### config.mk
export PLATFORM = asap7
export DESIGN_NAME = updi_frame_packer
export DESIGN_NICKNAME = d
export VERILOG_FILES = /design/src/rtl/updi_frame_packer.sv
export SDC_FILE = /design/constraint.sdc
export NUM_CORES = 1
export LEC_CHECK = 0
export ABC_AREA = 1
export BUFFER_PORTS_ARGS = -buffer_cell BUFx3_ASAP7_75t_R
export CELL_PAD_IN_SITES_DETAIL_PLACEMENT = 1
export CELL_PAD_IN_SITES_GLOBAL_PLACEMENT = 1
export CORE_MARGIN = 1
export CORE_UTILIZATION = 25
export CORNER = TC
export CTS_BUF_LIST = BUFx4_ASAP7_75t_R
export CTS_CLUSTER_SIZE = 28
export DETAILED_ROUTE_END_ITERATION = 6
export PLACE_DENSITY = 0.64
export SYNTH_ARGS = -nofsm -noshare
export SYNTH_HDL_FRONTEND = slang
export SYNTH_SLANG_ARGS = --single-unit
### constraint.sdc
# times in ps, capacitances in fF
create_clock -name i_clk -period 304 [get_ports i_clk]
set_clock_uncertainty 20 [all_clocks]
set_input_delay 45.6 -clock i_clk [delete_from_list [all_inputs] [get_ports i_clk]]
set_output_delay 45.6 -clock i_clk [all_outputs]
set_load 0.5 [all_outputs]
### src/rtl/updi_frame_packer.sv
// Packs CG_FSM bytes into 12-bit UPDI frames in BUFF_MEM and hands the buffer to the PHY.
// Optional BREAK word injection is enabled by defining UPDI_PACKER_BREAK_EN.
module updi_frame_packer #(
  parameter int unsigned ADDR_W = 7,
  parameter int unsigned DEPTH  = 128
) (
  input  logic              i_clk,
  input  logic              i_rstn,
  input  logic [7:0]        i_data,
  input  logic              i_valid,
  output logic              o_ready,
  input  logic              i_trans_en,
`ifdef UPDI_PACKER_BREAK_EN
  input  logic              i_break,
`endif
  output logic              o_csb0,
  output logic              o_web0,
  output logic [ADDR_W-1:0] o_addr0,
  output logic [11:0]       o_din0,
  output logic              o_ten,
  input  logic              i_tend,
  output logic [ADDR_W:0]   o_len,
  output logic              o_busy,
  output logic              o_done
);

  localparam logic [1:0] StIdle  = 2'd0;
  localparam logic [1:0] StWrite = 2'd1;
  localparam logic [1:0] StTx    = 2'd2;
  localparam logic [1:0] StDone  = 2'd3;

  localparam logic [ADDR_W:0] DepthW = (ADDR_W + 1)'(DEPTH);

  logic [1:0]        state_q, state_d;
  logic [ADDR_W:0]   wptr_q, wptr_d;
  logic              pending_q, pending_d;
  logic              ready_d, csb_d, web_d, ten_d, busy_d, done_d;
  logic [ADDR_W-1:0] addr_d;
  logic [11:0]       din_d;
  logic [ADDR_W:0]   wptr_inc;
  logic [11:0]       frame;
  logic              take_byte, take_break;

  // Start bit first, then data LSB-first, even parity, two stop bits.
  assign frame    = {2'b11, ^i_data, i_data, 1'b0};
  assign wptr_inc = wptr_q + 1'b1;

`ifdef UPDI_PACKER_BREAK_EN
  assign take_break = i_break && o_ready && (state_q == StIdle);
  assign take_byte  = i_valid && o_ready && !i_break;
`else
  assign take_break = 1'b0;
  assign take_byte  = i_valid && o_ready;
`endif

  always_comb begin
    state_d   = state_q;
    wptr_d    = wptr_q;
    pending_d = pending_q;
    csb_d     = 1'b1;
    web_d     = 1'b1;
    addr_d    = o_addr0;
    din_d     = o_din0;
    ten_d     = o_ten;
    done_d    = 1'b0;
    unique case (state_q)
      StIdle: begin
        if (take_break || take_byte) begin
          state_d = StWrite;
          din_d   = take_break ? 12'h000 : frame;
          addr_d  = wptr_q[ADDR_W-1:0];
          csb_d   = 1'b0;
          web_d   = 1'b0;
          if (i_trans_en) pending_d = 1'b1;
        end else if (i_trans_en && (wptr_q != '0)) begin
          state_d = StTx;
          ten_d   = 1'b1;
        end
      end
      StWrite: begin
        wptr_d = wptr_inc;
        // Pending request or a full buffer both start transmission right away.
        if (pending_q || (wptr_inc == DepthW)) begin
          state_d   = StTx;
          ten_d     = 1'b1;
          pending_d = 1'b0;
        end else begin
          state_d = StIdle;
        end
      end
      StTx: begin
        if (i_tend) begin
          state_d = StDone;
          ten_d   = 1'b0;
          done_d  = 1'b1;
          wptr_d  = '0;
        end
      end
      StDone: begin
        state_d = StIdle;
      end
      default: begin
        state_d = StIdle;
      end
    endcase
    busy_d  = (state_d != StIdle);
    ready_d = (state_d == StIdle) && (wptr_d < DepthW) && !pending_d;
  end

  always_ff @(posedge i_clk or negedge i_rstn) begin
    if (!i_rstn) begin
      state_q   <= StIdle;
      wptr_q    <= '0;
      pending_q <= 1'b0;
      o_ready   <= 1'b0;
      o_csb0    <= 1'b1;
      o_web0    <= 1'b1;
      o_addr0   <= '0;
      o_din0    <= '0;
      o_ten     <= 1'b0;
      o_busy    <= 1'b0;
      o_done    <= 1'b0;
    end else begin
      state_q   <= state_d;
      wptr_q    <= wptr_d;
      pending_q <= pending_d;
      o_ready   <= ready_d;
      o_csb0    <= csb_d;
      o_web0    <= web_d;
      o_addr0   <= addr_d;
      o_din0    <= din_d;
      o_ten     <= ten_d;
      o_busy    <= busy_d;
      o_done    <= done_d;
    end
  end

  assign o_len = wptr_q;

endmodule
==> results of run 1 <==
## flip-flops by register name (all words and copies together) (netlist names)
name and cells:
o_web0 1, o_ready 1, state_q 2, pending_q 1, o_ten 1, o_busy 1, o_addr0 7, o_len 8
o_done 1, o_din0 10
## cells in the mapped netlist, types with 2 or more instances
cell	count	area share (%)
INVx1	37	6.2
DFFASRHQNx1	33	48
NOR2x1	18	6.0
AO21x1	17	5.7
NAND2x1	10	3.3
AND2x2	8	2.7
OAI21x1	6	2.7
AND2x4	5	2.8
XOR2x2	5	3.1
AO21x2	4	1.6
AOI21x1	4	1.8
BUFx2	3	0.83
BUFx3	3	1.0
BUFx6f	3	1.7
INVx2	3	0.67
NAND2x2	3	1.7
NAND3x1	3	1.8
OR3x1	3	1.0
AND3x1	2	0.67
NOR3x1	2	1.2
OA21x2	2	0.78
XNOR2x2	2	1.2
## report_power, final
part           leakage [nW]  total, mW  internal (mW)  switching, mW
logic                  18.8      0.257          0.134          0.123
registers              5.27      0.185          0.159         0.0260
clock network         0.801     0.0792         0.0332         0.0460
total                  24.8      0.521          0.326          0.195
## worst max path at each step
stage	end
2_1_floorplan	o_ready
3_3_place_gp	o_ready
3_5_place_dp	o_ready
4_1_cts	o_len[3]
5_1_grt	o_len[3]
6_report	o_len[3]
## through the flow
stage	power, mW	cell area [µm²]	setup slack [ps]	utilization, %	std cells
after floorplan	0.3770	27.64	51.35	-	216
final	0.5212	34.32	33.76	33.66	347
after CTS	0.5299	34.32	30.44	33.66	347
after detailed placement	0.4467	32.73	45.47	32.10	327
after global placement	0.4440	32.73	50.44	32.10	327
after global routing	0.5462	34.32	23.32	33.66	347
## cell families after synthesis
kind of cell | after synthesis | share of synthesized area (%)
DFF | 33 | 47.67
xor gates and xnor gates | 7 | 4.278
other | 2 | 0.3333
AOI/OAI and AO/OA | 34 | 12.89
and+or+nand+nor | 57 | 23.17
buffers and inverters | 51 | 11.67
## cell type report
cell class / count / area, µm² / area share, %
clock buffer: 5 / 0.5103 / 1.487
clock inverter: 3 / 0.2041 / 0.5947
inverter: 41 / 1.881 / 5.480
multi-input combinational: 98 / 10.59 / 30.84
sequential: 33 / 12.51 / 36.45
tap: 74 / 2.158 / 6.287
tie: 34 / 1.487 / 4.333
timing repair buffer: 59 / 4.986 / 14.53
## critical path, delay by kind of cell, from the launching register on
kind | cells | cell delay (ps)
buffers and inverters | 2 | 60
flip-flops | 1 | 89
## routing by layer
metal / share of wire (%) / GRT usage, % / wire, µm / vias to the layer above
M6: 0 / 0 / 0 / 0
M3: 50 / 9.167 / 256 / 71
M7: 0 / 0 / 0 / -
M2: 38 / 8.935 / 195 / 915
M5: 6.4 / 1.990 / 33 / 0
M1: - / - / - / 686
M4: 6.0 / 1.684 / 31 / 36
==> results.txt, run 1 <==
Row cnt: 37
Vias after detailed routing: 1708
Worst path slowest cell: DFFASRHQNx1
P_leak: 24.83 nW
Endpoint class of the critical path: output port
Commonest non-fill, non-tap cell in the layout: BUFx3
Worst hold stages: 3
Most frequent cells in the layout: BUFx3, INVx1, DFFASRHQNx1, TIEHIx1, NOR2x1
Syn avg cell area: 0.1426 µm²
Root buf cell: BUFx4
Count of final hold-check violations: 0
Hold/Removal Path Class: primary input to flop
Fillers: 629
CTS tree: done
Reg-to-reg setup timing slack: 44 ps
Detailed Route WL: 516 µm
Final ANT Viol Nets: 0
Starting density of the core: 25.74%
Data arrival, critical path: 205 ps
Reg-to-reg endpoint: o_addr0[4]
IO Pins: 46
FF-to-FF path depth: 5
Fin crit share: 88.90%
Reg-to-reg critical path startpoint: state_q[1]
Mapped Cells: 184
TritonCTS Sinks: 33
DIE AREA: 149.9 µm²
Ys async rst share: 100.0%
Worst Path Max Fanout: 6
Fraction of layout cells with a size suffix above 1: 37.73%
Core area: 102.0 µm²
Crit path from: o_len[3]
Crit-path cells: INVx1 -> BUFx3
Vias in the first global route: 1763
Pin count of the biggest net entering global routing: 28
Post-DP HPWL: 403 µm
Maxcap violations: 0
TNS Setup: 0 ps
Gates resized, CTS repair: 0
DR iter-0 viols: 62
Setup repair bufs after CTS: 0
Critical Path RT: 238 ps
Area Overhead vs Synth: 30.78%
Die Y: 12.25 µm
Worst Min Path Start: i_data[6]
Reg clk slew, reported paths: 22 ps
Maximum clock path buffer count: 2
Synth unique cells: 30
Final Setup Violations: 0
Unrepaired setup endpoints after global routing: no
Least-Margin Pin Slew: 117.9 ps
Worst Setup Start Kind: flop
# diodes: 0
Peak VDD IR: 0.002813 V
GP Congestion: 0.5065
Post-Syn Area: 26.24 µm²
Ys Warns: 1
WHS: 6.893 ps
CP peak stage delay: 89 ps
Worst Hold Path EP: o_din0[7]
Fin crit period: 270.2 ps
Yosys reg bits: 33
Fmax: 3700 MHz
Power Dens Cells: 15190 nW/µm²
Seq/Total Area, Yosys: 47.67%
Number of port buffers: 44
WS Path Type: flop to output port
Post-route DRC violation count: 0
Nets: 285
Post-CTS Hold Buffers: 12
Total Routing Usage GR: 4.456%
Max-slew violation total from the final report: 0
DRT Pass-1 Iters: 3
H-tree Lvls: 2
CTS Buf Count: 5
Max_slew headroom: 63.16%
Main synth FF type: DFFASRHQNx1
First-pass GRT wire length: 832 µm
Gr ovfl total: 0
Status: completed
Die width: 12.25 µm
Mean number of vias per cell: 4.922
Clock insertion delay at the later pin of the skew report: 55 ps
Wire per inst: 1.487 µm
Power figures use the tool's default switching activity.
==> run 2, diff against run 1 <==
--- a/config.mk
+++ b/config.mk
@@ -6,7 +6,7 @@
 export NUM_CORES = 1
 export LEC_CHECK = 0
 export ABC_AREA = 1
-export BUFFER_PORTS_ARGS = -buffer_cell BUFx3_ASAP7_75t_R
+export BUFFER_PORTS_ARGS = -buffer_cell BUFx4_ASAP7_75t_R
 export CELL_PAD_IN_SITES_DETAIL_PLACEMENT = 1
 export CELL_PAD_IN_SITES_GLOBAL_PLACEMENT = 1
 export CORE_MARGIN = 1
@@ -15,6 +15,7 @@
 export CTS_BUF_LIST = BUFx4_ASAP7_75t_R
 export CTS_CLUSTER_SIZE = 28
 export DETAILED_ROUTE_END_ITERATION = 6
+export HOLD_SLACK_MARGIN = 10.0
 export PLACE_DENSITY = 0.64
 export SYNTH_ARGS = -nofsm -noshare
 export SYNTH_HDL_FRONTEND = slang
==> run 2 against run 1 <==
Via count is 1.8% lower. Design area is 1.6% higher. Worst setup slack worse by 11 ps. Largest cell class unchanged. Largest power group unchanged. Highest routed layer unchanged.
==> results.txt, run 2 (synthesis results as in run 1) <==
Row cnt: 37
Worst hold stages: 3
Core area: 102.0 µm²
Critical Path RT: 238 ps
Final ANT Viol Nets: 0
DP Area: 33.37 µm²
Max_slew headroom: 54.69%
Least-Margin Pin Slew: 145.0 ps
Fin crit share: 92.40%
DRT Pass-1 Iters: 2
Endpoint class of the critical path: output port
WS Path Type: flop to output port
Starting density of the core: 25.74%
TritonCTS Sinks: 33
Worst Path Max Fanout: 6
Pre-CTS WS: 41.64 ps
Area Overhead vs Synth: 32.89%
Commonest non-fill, non-tap cell in the layout: BUFx4
Final core utilization: 34.21%
Most frequent cells in the layout: BUFx4, INVx1, DFFASRHQNx1, TIEHIx1, NOR2x1
Max-slew violation total from the final report: 0
Fmax: 3560 MHz
Hold/Removal Path Class: primary input to flop
Peak VDD IR: 0.002889 V
M2 Usage GRT: 8.782%
H-tree Lvls: 2
Die width: 12.25 µm
Final Setup Violations: 0
TNS Setup: 0 ps
Biggest register: o_din0
Worst Setup Start Kind: flop
P_leak: 25.80 nW
Vias in the first global route: 1758
Grt M4 use: 1.738%
CTS tree: done
FF-to-FF path depth: 5
Area of the multi-input gates: 10.59 µm²
Area occupied by registers: 12.51 µm²
Max reg flops: 10
Vias after detailed routing: 1678
Power Dens Cells: 15270 nW/µm²
Total Routing Usage GR: 4.378%
Post-route design area: 34.88 µm²
Die Y: 12.25 µm
WHS: 14.43 ps
Root buf cell: BUFx4
First-pass GRT wire length: 827 µm
DR iter-0 viols: 30
Pin count of the biggest net entering global routing: 34
Clock insertion delay at the later pin of the skew report: 56 ps
# diodes: 0
Count of final hold-check violations: 0
Maxcap violations: 0
Setup repair bufs after CTS: 0
Detailed Route WL: 497 µm
IO Pins: 46
Fin crit period: 280.9 ps
Gr ovfl total: 0
Reg clk slew, reported paths: 24 ps
Fraction of layout cells with a size suffix above 1: 37.27%
Post-DP HPWL: 400.7 µm
GRT M3 Usage: 9.147%
Status: completed
Setup slack after layout: 23.12 ps
GP Congestion: 0.4938
Fillers: 602
Number of port buffers: 44
Maximum clock path buffer count: 2
Mean number of vias per cell: 4.864
Post-route DRC violation count: 0
Wire per inst: 1.441 µm
Global route hottest layer: M3
Nets: 283
Unrepaired setup endpoints after global routing: no
DIE AREA: 149.9 µm²
Data arrival, critical path: 215 ps
CTS Buf Count: 5
## run 2: report_power, final
group	switching, mW	internal (mW)
sequential	0.0256	0.159
clock	0.0498	0.0347
combinational	0.120	0.143
## run 2: cell type report
cell class	count	share of cell area, %
tap	74	6.187
timing repair buffer	57	15.72
clock buffer	5	1.463
tie	34	4.264
multi-input combinational	98	30.35
inverter	41	5.393
sequential	33	35.87
clock inverter	3	0.7525
## run 2: final timing paths
check | startpoint | endpoint | slack, ps
max | o_len[3] | o_len[3] | 23
min | i_data[6] | o_din0[7] | 14
max reg2reg | state_q[1] | o_din0[4] | 41
min reg2reg | o_din0[10] | o_din0[10] | 36
max in group asynchronous | i_rstn | o_web0 | 166
min in group asynchronous | i_rstn | o_ten | 28
## run 2: critical path, stage by stage, from the launching register on
cell         delay (ps)
DFFASRHQNx1          90
INVx1                36
BUFx4                33
## run 2: through the flow
stage,std cells,power [mW]
global route,345,0.5611
finish,345,0.5325
CTS,345,0.5414
global placement,327,0.4520
floorplan,216,0.3770
detailed placement,327,0.4540
## run 2: repair_timing
action	4_1_cts	5_1_grt
hold endpoints to repair	41	0
hold buffers	10	0
resized for setup	0	0
setup endpoints to repair	0	0
## run 2: routing by layer
metal | vias to the layer above | wire length, µm
M1 | 682 | -
M2 | 904 | 191
M3 | 58 | 251
M4 | 34 | 27
M5 | 0 | 28
M6 | 0 | 0
M7 | - | 0
